### src/rtl/sample_writer_pkg.sv
// Shared audio definitions for the sample writer: parameter defaults and
// FSM state encoding.
package sample_writer_pkg;

  localparam int SAMPLE_W_DEFAULT = 16;
  localparam int WAIT_MAX_DEFAULT = 15;

  localparam logic [1:0] ST_IDLE  = 2'd0;
  localparam logic [1:0] ST_REQ   = 2'd1;
  localparam logic [1:0] ST_WAIT  = 2'd2;
  localparam logic [1:0] ST_SHIFT = 2'd3;

endpackage

### src/rtl/sample_shift_reg.sv
// Hold register and bit-index counter for one stereo frame.
// The hold register rotates left on every shift, so its MSB is always the
// bit on the wire. After 2*SAMPLE_W rotations it is back to the captured
// value, which lets a timed-out request replay the previous sample.
module sample_shift_reg
  import sample_writer_pkg::*;
#(
  parameter int SAMPLE_W = SAMPLE_W_DEFAULT,
  localparam int IDX_W   = $clog2(2 * SAMPLE_W)
) (
  input  logic                clk,
  input  logic                reset,
  input  logic                load_i,
  input  logic                shift_i,
  input  logic [SAMPLE_W-1:0] sample_i,
  output logic                msb_d_o,
  output logic                right_d_o,
  output logic                last_o
);

  localparam logic [IDX_W-1:0] IDX_LAST  = IDX_W'(2 * SAMPLE_W - 1);
  localparam logic [IDX_W-1:0] IDX_RIGHT = IDX_W'(SAMPLE_W);

  logic [SAMPLE_W-1:0] hold_q, hold_d;
  logic [IDX_W-1:0]    idx_q, idx_d;

  assign last_o = (idx_q == IDX_LAST);

  // Next hold value and bit index: load wins over shift; index wraps on the last bit
  always_comb begin
    hold_d = hold_q;
    idx_d  = idx_q;
    if (load_i) begin
      hold_d = sample_i;
      idx_d  = '0;
    end else if (shift_i) begin
      hold_d = {hold_q[SAMPLE_W-2:0], hold_q[SAMPLE_W-1]};
      idx_d  = last_o ? '0 : idx_q + IDX_W'(1);
    end else begin
      hold_d = hold_q;
      idx_d  = idx_q;
    end
  end

  // Look-ahead values so the parent can register sdata/lrclk in step with the state
  assign msb_d_o   = hold_d[SAMPLE_W-1];
  assign right_d_o = (idx_d >= IDX_RIGHT);

  // Hold register and index storage
  always_ff @(posedge clk or negedge reset) begin
    if (!reset) begin
      hold_q <= '0;
      idx_q  <= '0;
    end else begin
      hold_q <= hold_d;
      idx_q  <= idx_d;
    end
  end

endmodule

### src/rtl/sample_writer.sv
// Serial audio sample writer: requests a sample each frame, waits a bounded
// time for it, then shifts it out MSB first on the left and right channels.
module sample_writer
  import sample_writer_pkg::*;
#(
  parameter int SAMPLE_W = SAMPLE_W_DEFAULT,
  parameter int WAIT_MAX = WAIT_MAX_DEFAULT
) (
  input  logic                clk,
  input  logic                reset,
  input  logic                frame_start,
  input  logic                bit_en,
  input  logic                sample_ready,
  input  logic [SAMPLE_W-1:0] sample,
  input  logic                clear_flags,
  output logic                generate_next,
  output logic                sdata,
  output logic                lrclk,
  output logic                busy,
  output logic                underrun,
  output logic                overrun
);

  localparam int WAIT_W = $clog2(WAIT_MAX + 1);
  localparam logic [WAIT_W-1:0] WAIT_LIM = WAIT_W'(WAIT_MAX);

  logic [1:0]        state_q, state_d;
  logic [WAIT_W-1:0] wait_q, wait_d, wait_inc;
  logic gen_q, gen_d, sdata_q, sdata_d, lrclk_q, lrclk_d, busy_q, busy_d;
  logic under_q, under_d, over_q, over_d;
  logic load, shift, timeout, final_bit, over_set;
  logic msb_d, right_d, last_bit;

  assign shift    = (state_q == ST_SHIFT) && bit_en;
  assign wait_inc = wait_q + WAIT_W'(1);

  sample_shift_reg #(.SAMPLE_W(SAMPLE_W)) u_shift (
    .clk       (clk),
    .reset     (reset),
    .load_i    (load),
    .shift_i   (shift),
    .sample_i  (sample),
    .msb_d_o   (msb_d),
    .right_d_o (right_d),
    .last_o    (last_bit)
  );

  // FSM next state, wait counter and capture/timeout decisions
  always_comb begin
    state_d   = state_q;
    wait_d    = wait_q;
    load      = 1'b0;
    timeout   = 1'b0;
    final_bit = 1'b0;
    case (state_q)
      ST_IDLE: begin
        state_d = frame_start ? ST_REQ : ST_IDLE;
      end
      ST_REQ: begin
        wait_d  = '0;
        state_d = ST_WAIT;
      end
      ST_WAIT: begin
        if (sample_ready) begin
          load    = 1'b1;
          state_d = ST_SHIFT;
        end else begin
          wait_d = wait_inc;
          if (wait_inc == WAIT_LIM) begin
            timeout = 1'b1;
            state_d = ST_SHIFT;
          end else begin
            state_d = ST_WAIT;
          end
        end
      end
      ST_SHIFT: begin
        if (bit_en && last_bit) begin
          // A frame_start landing on the final bit starts the next frame at once
          final_bit = 1'b1;
          state_d   = frame_start ? ST_REQ : ST_IDLE;
        end else begin
          state_d = ST_SHIFT;
        end
      end
      default: begin
        state_d = ST_IDLE;
      end
    endcase
  end

  // Sticky flags (a set event beats a same-cycle clear) and registered output values
  always_comb begin
    over_set = frame_start && (state_q != ST_IDLE) && !final_bit;
    under_d  = timeout  ? 1'b1 : (clear_flags ? 1'b0 : under_q);
    over_d   = over_set ? 1'b1 : (clear_flags ? 1'b0 : over_q);
    gen_d    = (state_d == ST_REQ);
    busy_d   = (state_d != ST_IDLE);
    sdata_d  = (state_d == ST_SHIFT) ? msb_d : 1'b0;
    lrclk_d  = (state_d == ST_SHIFT) ? right_d : 1'b0;
  end

  // State, counter, flags and output registers
  always_ff @(posedge clk or negedge reset) begin
    if (!reset) begin
      state_q <= ST_IDLE;
      wait_q  <= '0;
      gen_q   <= 1'b0;
      sdata_q <= 1'b0;
      lrclk_q <= 1'b0;
      busy_q  <= 1'b0;
      under_q <= 1'b0;
      over_q  <= 1'b0;
    end else begin
      state_q <= state_d;
      wait_q  <= wait_d;
      gen_q   <= gen_d;
      sdata_q <= sdata_d;
      lrclk_q <= lrclk_d;
      busy_q  <= busy_d;
      under_q <= under_d;
      over_q  <= over_d;
    end
  end

  assign generate_next = gen_q;
  assign sdata         = sdata_q;
  assign lrclk         = lrclk_q;
  assign busy          = busy_q;
  assign underrun      = under_q;
  assign overrun       = over_q;

endmodule

### config.mk
export PLATFORM = asap7
export DESIGN_NAME = sample_writer
export DESIGN_NICKNAME = d
export VERILOG_FILES = /design/src/rtl/sample_writer_pkg.sv /design/src/rtl/sample_shift_reg.sv /design/src/rtl/sample_writer.sv
export SDC_FILE = /design/constraint.sdc
export NUM_CORES = 1
export LEC_CHECK = 0
export BUFFER_PORTS_ARGS = -buffer_cell BUFx2_ASAP7_75t_R
export CAP_MARGIN = 20
export CORE_UTILIZATION = 40
export CORNER = BC
export CTS_CLUSTER_SIZE = 10
export DETAILED_ROUTE_END_ITERATION = 8
export MAX_ROUTING_LAYER = M5
export SLEW_MARGIN = 5
export SYNTH_ARGS = -nofsm -noshare
export SYNTH_HDL_FRONTEND = slang
export SYNTH_HIERARCHICAL = 1
export SYNTH_MINIMUM_KEEP_SIZE = 0
export SYNTH_SLANG_ARGS = --single-unit
### constraint.sdc
# times in ps, capacitances in fF
create_clock -name clk -period 456 [get_ports clk]
set_input_delay 68.4 -clock clk [delete_from_list [all_inputs] [get_ports clk]]
set_output_delay 68.4 -clock clk [all_outputs]
set_load 1 [all_outputs]
### asap7_excerpts/config.mk
# Excerpt of asap7/config.mk
# A value set with ?= is a default, which the design's own settings replace.
export DONT_USE_CELLS          = *x1p*_ASAP7* *xp*_ASAP7*
export DONT_USE_CELLS          += SDF* ICG*
export PLACE_DENSITY ?= 0.60
export MIN_ROUTING_LAYER       ?= M2
export MIN_CLK_ROUTING_LAYER   ?= M4
export MAX_ROUTING_LAYER       ?= M7
### asap7_excerpts/tech.lef
# Excerpt of asap7/lef/asap7_tech_1x_201209.lef
LAYER M1
  TYPE ROUTING ;
  DIRECTION VERTICAL ;
  PITCH 0.036 ;
  WIDTH 0.018 ;
END M1
LAYER M2
  TYPE ROUTING ;
  DIRECTION HORIZONTAL ;
  WIDTH 0.018 ;
  PITCH 0.045 0.036 ;
END M2
LAYER M3
  TYPE ROUTING ;
  DIRECTION VERTICAL ;
  PITCH 0.036 ;
  WIDTH 0.018 ;
END M3
LAYER M4
  TYPE ROUTING ;
  DIRECTION HORIZONTAL ;
  PITCH 0.048 ;
  WIDTH 0.024 ;
END M4
LAYER M5
  TYPE ROUTING ;
  DIRECTION VERTICAL ;
  PITCH 0.048 ;
  WIDTH 0.024 ;
END M5
LAYER M6
  TYPE ROUTING ;
  DIRECTION HORIZONTAL ;
  PITCH 0.064 ;
  WIDTH 0.032 ;
END M6
LAYER M7
  TYPE ROUTING ;
  DIRECTION VERTICAL ;
  PITCH 0.064 ;
  WIDTH 0.032 ;
  TYPE ROUTING ;
  DIRECTION VERTICAL ;
END M7
# Excerpt of asap7/lef/asap7sc7p5t_28_R_1x_220121a.lef
SITE asap7sc7p5t
  CLASS CORE ;
  SIZE 0.054 BY 0.270 ;
END asap7sc7p5t
### asap7_excerpts/setRC.tcl
# Excerpt of asap7/setRC.tcl
# kohm/um and fF/um, for estimates until the routed wires are extracted.
set_layer_rc -layer M2 -resistance 4.62311E-02 -capacitance 1.84542E-01
set_layer_rc -layer M3 -resistance 3.63251E-02 -capacitance 1.53955E-01
set_layer_rc -layer M4 -resistance 2.03083E-02 -capacitance 1.89434E-01
set_layer_rc -layer M5 -resistance 1.93005E-02 -capacitance 1.71593E-01
set_layer_rc -layer M6 -resistance 1.18619E-02 -capacitance 1.76146E-01
set_layer_rc -layer M7 -resistance 1.25311E-02 -capacitance 1.47030E-01
set_wire_rc -signal -resistance 3.23151E-02 -capacitance 1.73323E-01
set_wire_rc -clock -resistance 5.13971E-02 -capacitance 1.44549E-01
### asap7_excerpts/cells.lib
/* Excerpt of the cell library that the flow read, with its values unchanged. Cells: for some kinds
   of gate, the type with the most total area after synthesis of the first run. Some cells of the
   worst setup path after layout of the first run are included. Delay tables are given for some arcs
   of that path, cut to the rows and columns near its slews and loads. Of an arc's conditions, only
   those that set its delay on the path are kept. All files have the units and conditions of the
   first. Everything else is left out. */
/* asap7/lib/NLDM/asap7sc7p5t_AO_RVT_FF_nldm_211120.lib.gz */
library (asap7sc7p5t_AO_RVT_FF_nldm_211120) {
  delay_model : table_lookup;
  capacitive_load_unit (1,ff);
  leakage_power_unit : "1pW";
  time_unit : "1ps";
  voltage_unit : "1V";
  nom_temperature : 0;
  nom_voltage : 0.77;
  operating_conditions (PVT_0P77V_0C) {
    process : 1;
    temperature : 0;
    voltage : 0.77;
  }
  lu_table_template (delay_template_7x7_x1) {
    variable_1 : input_net_transition;
    variable_2 : total_output_net_capacitance;
  }
  cell (AO21x2_ASAP7_75t_R) {
    area : 0.10206;
    leakage_power () {
      value : 117.924;
    }
    pin (Y) {
      direction : output;
      function : "(A1 * A2) + (B)";
      max_capacitance : 92.16;
      timing () {
        related_pin : "B";
        timing_sense : positive_unate;
        timing_type : combinational;
        when : "(!A1 * A2)";
        cell_fall (delay_template_7x7_x1) {
          index_1 ("10, 20");
          index_2 ("1.44, 2.88");
          values ( \
            "19.3055, 21.7976", \
            "21.5549, 24.0298" \
          );
        }
      }
    }
    pin (A1) {
      direction : input;
      capacitance : 0.619635;
    }
    pin (A2) {
      direction : input;
      capacitance : 0.635558;
    }
    pin (B) {
      direction : input;
      capacitance : 0.635811;
    }
  }
}
/* asap7/lib/NLDM/asap7sc7p5t_INVBUF_RVT_FF_nldm_220122.lib.gz */
library (asap7sc7p5t_INVBUF_RVT_FF_nldm_211120) {
  lu_table_template (delay_template_7x7_x1) {
    variable_1 : input_net_transition;
    variable_2 : total_output_net_capacitance;
  }
  cell (INVx5_ASAP7_75t_R) {
    area : 0.10206;
    pin (Y) {
      direction : output;
      function : "!A";
      max_capacitance : 184.32;
      timing () {
        related_pin : "A";
        timing_sense : negative_unate;
        timing_type : combinational;
        cell_fall (delay_template_7x7_x1) {
          index_1 ("80, 160");
          index_2 ("5.76, 11.52, 23.04, 46.08");
          values ( \
            "14.3484, 21.0467, 31.2758, 46.7958", \
            "17.6703, 26.6137, 40.3296, 61.1463" \
          );
        }
      }
    }
    pin (A) {
      direction : input;
      capacitance : 3.22842;
    }
  }
}
/* asap7/lib/NLDM/asap7sc7p5t_OA_RVT_FF_nldm_211120.lib.gz */
library (asap7sc7p5t_OA_RVT_FF_nldm_211120) {
  cell (OA211x2_ASAP7_75t_R) {
    area : 0.11664;
    leakage_power () {
      value : 109.87;
    }
    pin (Y) {
      direction : output;
      function : "(A1 * B * C) + (A2 * B * C)";
      max_capacitance : 92.16;
    }
    pin (A1) {
      direction : input;
      capacitance : 0.541166;
    }
    pin (A2) {
      direction : input;
      capacitance : 0.570419;
    }
    pin (B) {
      direction : input;
      capacitance : 0.437017;
    }
    pin (C) {
      direction : input;
      capacitance : 0.447261;
    }
  }
}
/* asap7/lib/NLDM/asap7sc7p5t_SIMPLE_RVT_FF_nldm_211120.lib.gz */
library (asap7sc7p5t_SIMPLE_RVT_FF_nldm_250407) {
  lu_table_template (delay_template_7x7) {
    variable_1 : input_net_transition;
    variable_2 : total_output_net_capacitance;
  }
  cell (AND3x1_ASAP7_75t_R) {
    area : 0.08748;
    pin (Y) {
      direction : output;
      function : "(A * B * C)";
      max_capacitance : 46.08;
      timing () {
        related_pin : "B";
        timing_sense : positive_unate;
        timing_type : combinational;
        cell_rise (delay_template_7x7) {
          index_1 ("10, 20, 40");
          index_2 ("11.52, 23.04");
          values ( \
            "48.0234, 78.2219", \
            "49.9277, 80.1295", \
            "53.023, 83.2383" \
          );
        }
      }
    }
    pin (A) {
      direction : input;
      capacitance : 0.653322;
    }
    pin (B) {
      direction : input;
      capacitance : 0.612447;
    }
    pin (C) {
      direction : input;
      capacitance : 0.645417;
    }
  }
}
/* asap7/lib/NLDM/asap7sc7p5t_SEQ_RVT_FF_nldm_220123.lib */
library (asap7sc7p5t_SEQ_RVT_FF_nldm_220123) {
  lu_table_template (delay_template_7x7) {
    variable_1 : input_net_transition;
    variable_2 : total_output_net_capacitance;
  }
  cell (DFFASRHQNx1_ASAP7_75t_R) {
    area : 0.37908;
    leakage_power () {
      value : 190.671;
    }
    pin (QN) {
      direction : output;
      function : "IQN";
      max_capacitance : 46.08;
      timing () {
        related_pin : "CLK";
        timing_sense : non_unate;
        timing_type : rising_edge;
        cell_fall (delay_template_7x7) {
          index_1 ("10, 20, 40");
          index_2 ("11.52, 23.04");
          values ( \
            "73.4601, 101.169", \
            "76.2625, 103.966", \
            "80.4174, 108.155" \
          );
        }
      }
    }
    pin (CLK) {
      direction : input;
      capacitance : 0.503152;
    }
    pin (D) {
      direction : input;
      capacitance : 0.623429;
    }
    pin (RESETN) {
      direction : input;
      capacitance : 0.802909;
    }
    pin (SETN) {
      direction : input;
      capacitance : 1.16446;
    }
    ff (IQN,IQNN) {
      clear : "!SETN";
      clocked_on : "CLK";
      next_state : "!D";
      preset : "!RESETN";
    }
  }
}
=== Word level (Yosys, flattened, before mapping) ===
Index checks and enable logic that the tools add are counted.

* Register bits after elaboration: 33
* Bits of input ports: 22
* Output and inout bits: 6
* Logic and storage cells: 59

* $add $sub $neg: 2
* Magnitude comparators: 1
* Equality and inequality tests: 8
* Muxes and demuxes: 24
* Reductions and logical operators: 13

{| class="wikitable"
|+ Operators by type and width
! cell !! count
|-
| 2-to-1 mux 16 bit || 2
|-
| 2-to-1 mux 1 bit || 15
|-
| 2-to-1 mux 5 bit || 3
|-
| nonzero test 2 bit || 6
|-
| case mux 2 bit (4 select lines) || 1
|-
| case mux 4 bit (2 select lines) || 1
|-
| == test 2 bit (second input constant) || 3
|-
| adder 5 x 1 -> 5 bit (second input constant) || 1
|-
| == test 5 bit (second input constant) || 1
|-
| >= comparator 5 bit (second input constant) || 1
|-
| adder 4 x 1 -> 4 bit (second input constant) || 1
|-
| == test 2 x 1 -> 1 bit (second input constant) || 2
|-
| == test 4 bit (second input constant) || 1
|-
| logical AND 1 bit || 4
|-
| 2-to-1 mux 4 bit || 1
|-
| logical NOT 2 bit || 1
|-
| 2-to-1 mux 2 bit || 1
|-
| inequality test 2 bit (second input constant) || 1
|-
| AND reduction 2 bit || 1
|-
| logical NOT 1 bit || 1
|}

=== Depth between registers and ports, before layout ===
Gate-level depths: netlist of the first run.

* Depth in word-level cells: 7
* Depth in mapped cells: 9
* Gate-level depth less buffers: 6

=== Modules after synthesis ===
Netlist of the first run, hierarchy kept.

{| class="wikitable"
|+ Modules (own cells, without submodules)
! module !! times used !! cells an instance !! area each (sq um) !! sequential area each (sq um)
|-
| sample_shift_reg || 1 || 119 || 17.000 || 7.961
|-
| sample_writer || 1 || 66 || 9.535 || 4.549
|}

=== Worst setup path before layout of the first run ===
Ideal clock, no wire load.

* Path type: flip-flop to flip-flop
* From: reg state_q[0]
* To: reg lrclk_q (netlist: lrclk)
* Library setup time: 14.8 ps
* Arrival: 180.8 ps
* Data required time: 441.2 ps
* Setup slack: 260.4 ps
* Stages on the path, launching flop included: 9
* Path buffers: 3
* Clock period less this slack: 195.6 ps
* Cell sequence: DFFASRHQNx1 -> BUFx6f -> AND3x1 -> BUFx6f -> INVx5 -> BUFx6f -> AND5x1 -> AO21x2 -> AND3x2

* Elaborated cells between the ends (all ways): 12
* Classes of those cells: order compare: 1; eq/ne: 4; mux: 5; reduce/logical: 2

{| class="wikitable"
|+ RTL lines
! item !! RTL line !! source
|-
| from (decl) || sample_writer.sv:27 || <nowiki>logic [1:0] state_q, state_d;</nowiki>
|-
| from (signal assigned) || sample_writer.sv:115 || <nowiki>state_q <= state_d;</nowiki>
|-
| == test 2 bit || sample_writer.sv:55 || <nowiki>case (state_q)</nowiki>
|-
| 2-to-1 mux 1 bit || sample_writer.sv:55 ||
|-
| named net load || sample_writer.sv:31 || <nowiki>logic load, shift, timeout, final_bit, over_set;</nowiki>
|-
| 2-to-1 mux 5 bit || sample_shift_reg.sv:33 || <nowiki>if (load_i) begin</nowiki>
|-
| >= comparator 5 bit || sample_shift_reg.sv:47 || <nowiki>assign right_d_o = (idx_d >= IDX_RIGHT);</nowiki>
|-
| named net right_d || sample_writer.sv:32 || <nowiki>logic msb_d, right_d, last_bit;</nowiki>
|-
| 2-to-1 mux 1 bit || sample_writer.sv:100 || <nowiki>lrclk_d = (state_d == ST_SHIFT) ? right_d : 1'b0;</nowiki>
|-
| named net lrclk_d || sample_writer.sv:29 || <nowiki>logic gen_q, gen_d, sdata_q, sdata_d, lrclk_q, lrclk_d, busy_q, busy_d;</nowiki>
|-
| to (signal assigned) || sample_writer.sv:119 || <nowiki>lrclk_q <= lrclk_d;</nowiki>
|-
| to (decl) || sample_writer.sv:29 ||
|}

The timed path passes the listed nets, and every way through them passes these cells.
A chain may end at the register's enable or synchronous reset.

=== Worst setup path in the final report of the first run ===
* From: reg state_q[1]
* To: reg sdata_q (netlist: sdata)

* Elaborated cells between the ends (all ways): 11
* Classes of those cells: eq/ne: 4; mux: 5; reduce/logical: 2

{| class="wikitable"
|+ RTL lines
! item !! RTL line !! source
|-
| == test 2 bit || sample_writer.sv:55 ||
|-
| 2-to-1 mux 1 bit || sample_writer.sv:55 ||
|-
| named net load || sample_writer.sv:31 ||
|-
| 2-to-1 mux 16 bit || sample_shift_reg.sv:33 ||
|-
| named net msb_d || sample_writer.sv:32 ||
|-
| 2-to-1 mux 1 bit || sample_writer.sv:99 || <nowiki>sdata_d = (state_d == ST_SHIFT) ? msb_d : 1'b0;</nowiki>
|-
| named net sdata_d || sample_writer.sv:29 ||
|-
| to (signal assigned) || sample_writer.sv:118 || <nowiki>sdata_q <= sdata_d;</nowiki>
|-
| to (decl) || sample_writer.sv:29 ||
|}

The timed path passes the listed nets, and every way through them passes these cells. The select of a mux whose other input is x is not followed.

=== Use of the excerpt's cells after synthesis of the first run ===
{| class="wikitable"
|+ Cells by type
! cell !! count !! total area (sq um)
|-
| DFFASRHQNx1 || 33 || 12.510
|-
| OA211x2 || 17 || 1.983
|-
| AO21x2 || 16 || 1.633
|-
| AND3x1 || 6 || 0.525
|-
| INVx5 || 2 || 0.204
|-
| other types (30) || 111 || 9.681
|-
| all cells || 185 || 26.536
|}

=== Slew, load and delay along the final worst setup path of the first run ===
Loads are pin plus wire capacitance. Wire resistance can move a delay away from a plain table lookup.

* Path type: flip-flop to flip-flop
* Clock arrival at the launching flip-flop: 37.5 ps

{| class="wikitable"
|+ Arc by arc
! cell !! pins !! edges !! input wire delay (ps) !! input transition (ps) !! load (fF) !! cell delay (ps)
|-
| DFFASRHQNx1 || CLK->QN || rise->fall || 0.0 || 24.3 || 12.97 || 80.2
|-
| INVx5 || A->Y || fall->rise || 0.7 || 77.1 || 3.09 || 13.8
|-
| AND3x1 || B->Y || rise->rise || 0.4 || 17.2 || 17.73 || 63.8
|-
| INVx5 || A->Y || rise->fall || 2.6 || 115.3 || 12.55 || 23.7
|-
| OA211x2 || B->Y || fall->fall || 1.9 || 36.5 || 0.77 || 34.7
|-
| AO21x2 || B->Y || fall->fall || 0.1 || 10.9 || 1.50 || 19.6
|-
| AND3x2 || A->Y || fall->fall || 0.1 || 10.7 || 0.68 || 12.8
|}

* Arrival: 291.8 ps
* Data required time: 494.1 ps
* Setup slack: 202.2 ps

==> flow_summary_export.csv, run 1 <==
group,metric,value,unit
critical_path,critPathMaxFanout,21,
grt,grt_use_total,0.0734,
place,place.gp.congestion,0.545,
pwr,ir_drop,3030,uV
grt,m4_usage,0.0170,
die,die_w,10.1,um
critical_path,startpoint_type,"register",
sta,rsz0062_at_grt,"no",
sta,fmax,3940,MHz
critical_path,required,494,ps
yosys,seq_area_frac_synth,0.471,
yosys,synth.most_common_cell,"INVx1",
detailed_routing,viasPerCell,5.81,
cts,ctsResizeCount,0,
die,initial_core_util,0.418,
place,dp_slack,204,ps
cts,cts_tree,"done",
yosys,synthTopCellsByCount,"36 x INVx1, 33 x DFFASRHQNx1, 18 x NAND2x1, 17 x OA211x2, 16 x AO21x2",
yosys,avgSynthCellArea,0.143,um2
yosys,synthDistinctLibCells,35,
status,status,"finished clean",
place,port_buffers,27,
cts,clk_latency,38,ps
yosys,dominantRegCellSynth,"DFFASRHQNx1",
yosys,synthTopCellsByArea,"DFFASRHQNx1 47%, OA211x2 7.5%, AO21x2 6.2%",
sta,slew_headroom,0.634,
grt,m2_usage,0.127,
sta,worst_pin_slew,117,ps
detailed_routing,ant_nets,0,
finish,area_growth_syn_to_layout,17.3,%
detailed_routing,routedWlPerCell,1.40,um
cts,clockBufferDepth,2,
sta,final.min_clock_period,254,ps
cts,root_buffer,"BUFx2",
flow_run,maxCapViolations,0,
sta,timing.hold.ws,40.9,ps
yosys,ys_seq_elements,33,
cts,cts_setup_buffers,0,
cts,cts-htree-levels,2,
sta,fin_skew,4.10,ps
detailed_routing,first_pass_iters,4,
finish,drive_above_1_share,0.344,
critical_path,crit_path_end_kind,"register",
cts,holdBufCountCts,0,
cts,numCtsBuffers,5,
yosys,synth_warnings,33,
cts,clk_pin_slew_worst_paths,24,ps
critical_path,r2r_start,"state_q[1]",
critical_path,startpoint,"state_q[1]",
sta,worst_slack,202,ps
finish,fin_nets,262,
min_path,holdCritPathClass,"input pin to register",
yosys,yosysTopAreaCellShare,0.471,
detailed_routing,drt_wl_total,418,um
finish,fin_cells,299,
yosys,syn-instance-count,185,
place,hpwl,298,um
sta,fin_crit_sh,0.557,
finish,post-route-util,0.491,
cts,clkSinkCount,33,
pwr,p_total,0.469,mW
place,place_inst,291,
critical_path,rr_worst_depth,6,
finish,diodes,0,
sta,setup_tns,0,ps
die,rows,29,
die,dieArea,103,um2
finish,n_fill_cell,377,
sta,slew_viol_final,0,
detailed_routing,drc,0,
critical_path,cp.arrival,292,ps
yosys,syn-cell-area,26.5,um2
grt,grt_pass1_wl,729,um
grt,grt_most_used_layer,"M2",
sta,hold_viol_final,0,
detailed_routing,num_vias,1738,
grt,overflow,0,
die,fp.coreArea,63.4,um2
yosys,ys_async_sr_fraction,1.00,
finish,fin_area,31.1,um2
die,io_pins,28,
sta,setup_violations,0,
grt,grt_max_degree,39,
min_path,worstHoldStart,"sample[4]",
grt,grt_pass1_vias,1737,
critical_path,crit_type,"register to register",
yosys,yosys.area.top_type,"DFFASRHQNx1",
min_path,min_path_cells,2,
detailed_routing,drt-initial-drc-count,55,
pwr,power_density,15100,nW/um2
pwr,p_leak,14.6,nW
die,die_h,10.1,um
grt,m3_usage,0.107,
place,placed_area,30.2,um2
-- flip-flops by register name (all words and copies together), names as in the netlist --
register and cells:
generate_next 1, busy 1, overrun 1, underrun 1, state_q 2, lrclk 1
u_shift/idx_q 5, sdata 1, u_shift/hold_q 16, wait_q 4
-- power breakdown --
part,internal (mW),total [mW],switching [mW]
clock network,0.0491,0.0862,0.0371
logic,0.106,0.176,0.0698
registers,0.164,0.207,0.0428
-- metal layers --
layer / routed length, um / part of all wire
M6: 0 / 0
M4: 21 / 0.050
M5: 19 / 0.045
M3: 194 / 0.46
M2: 183 / 0.44
M7: 0 / 0
-- worst paths after layout --
path / end / slack, ps
max reg2reg: sdata / 202
min reg2reg: underrun / 47
min: u_shift/hold_q[4] / 41
max in group asynchronous: wait_q[0] / 389
min in group asynchronous: u_shift/hold_q[7] / 45
max: sdata / 202
-- worst max-delay path, stage by stage, from the launching register on --
cell	delay, ps
DFFASRHQNx1	80
INVx5	14
AND3x1	64
INVx5	24
OA211x2	35
AO21x2	20
AND3x2	13
-- cells by family after synthesis --
logic type | share of synthesized area
XOR/XNOR | 0.00604
AND/OR/NAND/NOR | 0.183
AO/OA/AOI/OAI | 0.217
flip-flops | 0.471
other | 0.00330
buffers and inverters | 0.119
-- layout make-up --
class | instances | area [um2] | area share
clock buffer | 8 | 0.948 | 0.0305
timing repair buffer | 27 | 1.97 | 0.0633
inverter | 38 | 1.78 | 0.0572
sequential | 33 | 12.5 | 0.402
tap | 58 | 1.69 | 0.0544
tie | 33 | 1.44 | 0.0464
multi-input combinational | 102 | 10.8 | 0.346
-- cell usage in the layout, fill, tap and decap left out, types with 2 or more instances in the layout --
cell type	Yosys	final
INVx5	2	2
AND3x1	6	6
INVx1	36	36
AO31x2	2	2
OR3x1	8	8
BUFx8	0	2
NAND2x1	18	18
AOI21x1	2	2
OA21x2	2	2
AND5x1	2	2
TIEHIx1	2	33
AO32x1	3	3
AND3x2	2	2
AND2x2	2	2
AO21x1	4	4
AO21x2	16	16
DFFASRHQNx1	33	33
BUFx2	1	32
NOR2x1	4	4
OR4x1	2	2
OA211x2	17	17
Note: power is estimated with default switching activity, not from simulation.
==> run 2, diff against run 1 <==
- clock period: 456 -> 262 ps (I/O delays scaled with it)
==> run 2 against run 1 <==
  * Fmax grew 29%
  * Worst hold slack got worse by 29 ps
  * Final cell count rose by 1.3%
  * Clock power up 74%
  * Count of clock-buffer cells in the layout is the same
  * Via count increased by 1.3%
  * Combinational power is 80% higher
  * First-iteration DRC count grew 5.5%
  * Non-clock buffer count rose by 4
==> flow_summary_export.csv, run 2 (synthesized netlist as in run 1, its figures left out) <==
group,metric,value,unit
status,status,"finished clean",
finish,fin_nets,266,
pwr,intPower,0.560,mW
sta,fin_crit_sh,0.753,
sta,slew_headroom,0.672,
critical_path,startpoint_type,"register",
detailed_routing,viasPerCell,5.81,
die,io_pins,28,
cts,clk_pin_slew_worst_paths,23,ps
pwr,p_leak,15.0,nW
cts,root_buffer,"BUFx2",
critical_path,r2r_end,"lrclk",
sta,setup_tns,0,ps
critical_path,r2r_start,"state_q[1]",
pwr,p_seq_frac,0.433,
sta,setup_violations,0,
die,rows,29,
cts,clk_latency,37,ps
finish,top_register,"u_shift/hold_q",
place,place.gp.congestion,0.552,
finish,reg_top3,"u_shift/hold_q: 16 flops, u_shift/idx_q: 5 flops, wait_q: 4 flops",
sta,rsz0062_at_grt,"no",
detailed_routing,num_vias,1760,
grt,grt_max_degree,34,
detailed_routing,first_pass_iters,4,
cts,cts-htree-levels,2,
finish,n_fill_cell,359,
finish,layout_common_cells,"36 x INVx1, 33 x DFFASRHQNx1, 33 x TIEHIx1",
sta,slew_viol_final,0,
finish,largest_register_ffs,16,
cts,clockBufferDepth,2,
die,die_h,10.1,um
die,initial_core_util,0.418,
pwr,clkPwrFrac,0.182,
detailed_routing,routedWlPerCell,1.42,um
critical_path,critPathMaxFanout,21,
sta,final.min_clock_period,197,ps
place,port_buffers,27,
cts,cts_tree,"done",
cts,holdBufCountCts,0,
pwr,power_density,26100,nW/um2
cts,clkSinkCount,33,
critical_path,regToRegSetupSlack,65,ps
critical_path,rr_worst_depth,7,
sta,fin_skew,2.62,ps
place,hpwl,304,um
critical_path,crit_path_end_kind,"register",
grt,overflow,0,
flow_run,maxCapViolations,0,
cts,cts_setup_buffers,0,
min_path,worstHoldStart,"sample[4]",
critical_path,crit_type,"register to register",
detailed_routing,ant_nets,0,
pwr,power_switching,0.262,mW
detailed_routing,drc,0,
sta,hold_viol_final,0,
cts,ctsResizeCount,0,
grt,grt_pass1_vias,1678,
min_path,holdCritPathClass,"input pin to register",
die,dieArea,103,um2
sta,worst_pin_slew,105,ps
sta,fmax,5070,MHz
pwr,ir_drop,4980,uV
die,fp.coreArea,63.4,um2
min_path,hold-path-endpoint,"u_shift/hold_q[4]",
detailed_routing,drt-initial-drc-count,58,
finish,area_growth_syn_to_layout,18.8,%
pwr,p_sw_frac,0.319,
grt,grt_pass1_wl,737,um
critical_path,cp.arrival,222,ps
finish,diodes,0,
min_path,min_path_cells,2,
cts,numCtsBuffers,5,
finish,drive_above_1_share,0.355,
sta,timing.hold.ws,11.5,ps
die,die_w,10.1,um
finish,final_common_cell,"INVx1",
detailed_routing,drt_wl_total,431,um
pwr,combPwrFrac,0.385,
critical_path,required,287,ps
grt,grt_use_total,0.0755,
-- run 2: final cells by class --
class	instances	area (um2)	area share
Clock buffer	8	0.948	0.0301
Inverter	38	1.78	0.0564
Multi-Input combinational cell	102	10.8	0.342
Sequential cell	33	12.5	0.397
Tap cell	58	1.69	0.0537
Tie cell	33	1.44	0.0458
Timing Repair Buffer	31	2.38	0.0754
-- run 2: worst max-delay path, cell delays in order (launching register included) --
cell,delay (ps)
DFFASRHQNx1,51
BUFx3,26
INVx5,7
AND3x1,20
INVx5,15
AND5x1,31
AO21x2,14
AND3x2,19
-- run 2: metal layers --
metal,track usage,vias to the layer above,wire length [um]
M7,-,-,0
M6,-,0,0
M5,0.0266,0,21
M4,0.0182,24,24
M3,0.106,74,206
M2,0.134,961,180
M1,-,701,-
-- run 2: through the flow --
step / total power [mW] / instance area [um2] / utilization / setup WS (ps) / instances
2_1_floorplan: 0.647 / 27.9 / - / 66.4 / 216
3_3_place_gp: 0.677 / 30.6 / 0.482 / 68.2 / 295
3_5_place_dp: 0.678 / 30.6 / 0.482 / 67.3 / 295
4_1_cts: 0.826 / 31.5 / 0.497 / 63.8 / 303
5_1_grt: 0.853 / 31.5 / 0.497 / 58.3 / 303
6_report: 0.822 / 31.5 / 0.497 / 64.6 / 303
-- run 2: worst max path at each step --
| stage | cells after the start | to | slack (ps) | from |
|---|---|---|---|---|
| finish | 7 | lrclk | 65 | state_q[1] |
| global route | 6 | u_shift/hold_q[10] | 58 | state_q[0] |
| CTS | 7 | lrclk | 64 | state_q[1] |
| detailed placement | 7 | lrclk | 67 | state_q[1] |
| global placement | 7 | lrclk | 68 | state_q[1] |
| floorplan | 8 | lrclk | 66 | state_q[0] |
-- run 2: power by group through the flow --
stage,clock network [mW],registers (mW),logic (mW)
after floorplan,0,0.354,0.293
after global placement,0,0.363,0.315
after detailed placement,0,0.362,0.316
after CTS,0.152,0.357,0.317
after global routing,0.159,0.362,0.333
final,0.150,0.356,0.316
==> run 3, diff against run 2 <==
- clock period: 262 -> 175 ps (I/O delays scaled with it)
==> run 3 against run 2 <==
  * Clock skew is 0.66 ps higher
  * Core utilization increased by 4.0 points
  * Total power up 49%
  * Non-clock buffer count increased by 30
  * Register-to-register slack worse by 63 ps
  * Via count grew 6.3%
  * Critical endpoint is now u_shift/hold_q[12]
  * Largest power group is now combinational logic
==> flow_summary_export.csv, run 3 (synthesized netlist as in run 1, its figures left out) <==
group,metric,value,unit
status,status,"finished clean",
grt,grt_max_degree,34,
die,io_pins,28,
grt,grt_pass1_wl,761,um
pwr,combPwrFrac,0.447,
pwr,ir_drop,7530,uV
cts,numCtsBuffers,5,
detailed_routing,ant_nets,0,
sta,fin_skew,3.28,ps
critical_path,critPathMaxStageDelay,44,ps
finish,final_common_cell,"BUFx2",
die,die_h,10.1,um
grt,grt_use_total,0.0763,
min_path,holdCritPathClass,"input pin to asynchronous set/reset pin",
detailed_routing,num_vias,1870,
grt,grt_pass1_vias,1762,
place,place_inst,306,
detailed_routing,routedWlPerCell,1.32,um
pwr,power_density,36000,nW/um2
critical_path,cp.arrival,208,ps
place,port_buffers,27,
finish,largest_register_ffs,16,
sta,slew_viol_final,0,
finish,drive_above_1_share,0.431,
pwr,power_switching,0.399,mW
critical_path,crit_path_end_kind,"register",
pwr,p_leak,17.4,nW
place,hpwl,319,um
die,fp.coreArea,63.4,um2
critical_path,critPathMaxFanout,10,
die,initial_core_util,0.418,
pwr,intPower,0.827,mW
critical_path,slowest_stage,"DFFASRHQNx1",
finish,fin_nets,296,
grt,overflow,0,
cts,clkSinkCount,33,
flow_run,maxCapViolations,0,
finish,fin_cells,332,
critical_path,required,209,ps
pwr,p_sw_frac,0.326,
detailed_routing,drt-initial-drc-count,84,
detailed_routing,drt_wl_total,438,um
sta,worst_pin_slew,109,ps
die,dieArea,103,um2
critical_path,crit_type,"register to register",
pwr,clkPwrFrac,0.131,
sta,slew_headroom,0.661,
sta,rsz0062_at_grt,"yes",
die,rows,29,
critical_path,path_cells,"BUFx6f -> NOR2x2 -> AND2x4 -> BUFx3 -> NAND2x1 -> OA211x2 -> AO21x2",
pwr,p_seq_frac,0.422,
finish,top_register,"u_shift/hold_q",
cts,clk_latency,37,ps
finish,layout_common_cells,"48 x BUFx2, 36 x INVx1, 33 x DFFASRHQNx1, 33 x TIEHIx1, 18 x NAND2x1",
detailed_routing,viasPerCell,5.63,
sta,hold_viol_final,0,
detailed_routing,first_pass_iters,2,
cts,root_buffer,"BUFx2",
die,die_w,10.1,um
place,place.gp.congestion,0.572,
finish,post-route-util,0.537,
finish,area_growth_syn_to_layout,28.3,%
cts,clockBufferDepth,2,
sta,final.min_clock_period,173,ps
sta,timing.hold.ws,2.99,ps
sta,setup_violations,0,
finish,diodes,0,
critical_path,startpoint_type,"register",
detailed_routing,drc,0,
sta,fin_crit_sh,0.990,
cts,clk_pin_slew_worst_paths,21,ps
cts,cts_tree,"done",
finish,reg_top3,"u_shift/hold_q: 16 flops, u_shift/idx_q: 5 flops, wait_q: 4 flops",
cts,cts-htree-levels,2,
sta,fmax,5770,MHz
-- run 3: repair_timing --
action                     CTS  global route
resized for setup            2             1
setup endpoints to repair   17            10
hold endpoints to repair    10             5
setup buffers                0             4
hold buffers                10             5
-- run 3: final timing paths --
kind	startpoint	to	slack [ps]	cells after the start
setup / recovery	state_q[1]	u_shift/hold_q[12]	2	7
hold / removal	reset	u_shift/hold_q[7]	3	1
setup reg to reg	state_q[1]	u_shift/hold_q[12]	2	7
hold reg to reg	underrun	underrun	47	2
max in group asynchronous	reset	busy	145	1
min in group clk	frame_start	overrun	3	2
-- run 3: power by group through the flow --
stage / logic, mW / registers [mW] / clock network (mW)
3_5_place_dp: 0.528 / 0.528 / 0
4_1_cts: 0.536 / 0.519 / 0.166
6_report: 0.548 / 0.518 / 0.160
2_1_floorplan: 0.441 / 0.530 / 0
3_3_place_gp: 0.525 / 0.528 / 0
5_1_grt: 0.574 / 0.525 / 0.173
-- run 3: metrics by stage --
stage          setup WS (ps)  area [um2]  power (mW)  TNS [ps]
3_5_place_dp           -2.21        31.8        1.06     -10.1
4_1_cts                 2.09        33.2        1.22         0
2_1_floorplan          -15.2        28.1       0.972     -27.6
6_report                1.73        34.0        1.23         0
3_3_place_gp          -0.898        31.8        1.05     -2.02
5_1_grt                -1.70        34.0        1.27     -5.67
-- run 3: critical path: cells and delay by family, from the launching register on --
family / cells / cell delay [ps]
AO/OA/AOI/OAI: 2 / 45
buffers and inverters: 2 / 41
flip-flops: 1 / 44
AND/OR/NAND/NOR: 3 / 37
-- run 3: cell type report --
class / count / area, um2
flip-flops and latches: 33 / 12.5
inverters: 38 / 1.78
clock buffers: 7 / 0.612
fillers: 374 / 29.4
repair buffers: 61 / 4.99
tie cells: 33 / 1.44
multi-input cells: 102 / 11.0
well taps: 58 / 1.69
-- run 3: routing by layer --
layer  vias to the layer above  GRT usage  wire length [um]
M1                         760          -                 -
M2                        1014      0.133               180
M3                          76      0.110               205
M4                          20     0.0215                30
M5                           0     0.0241                21
M6                           0          -                 0
M7                           -          -                 0
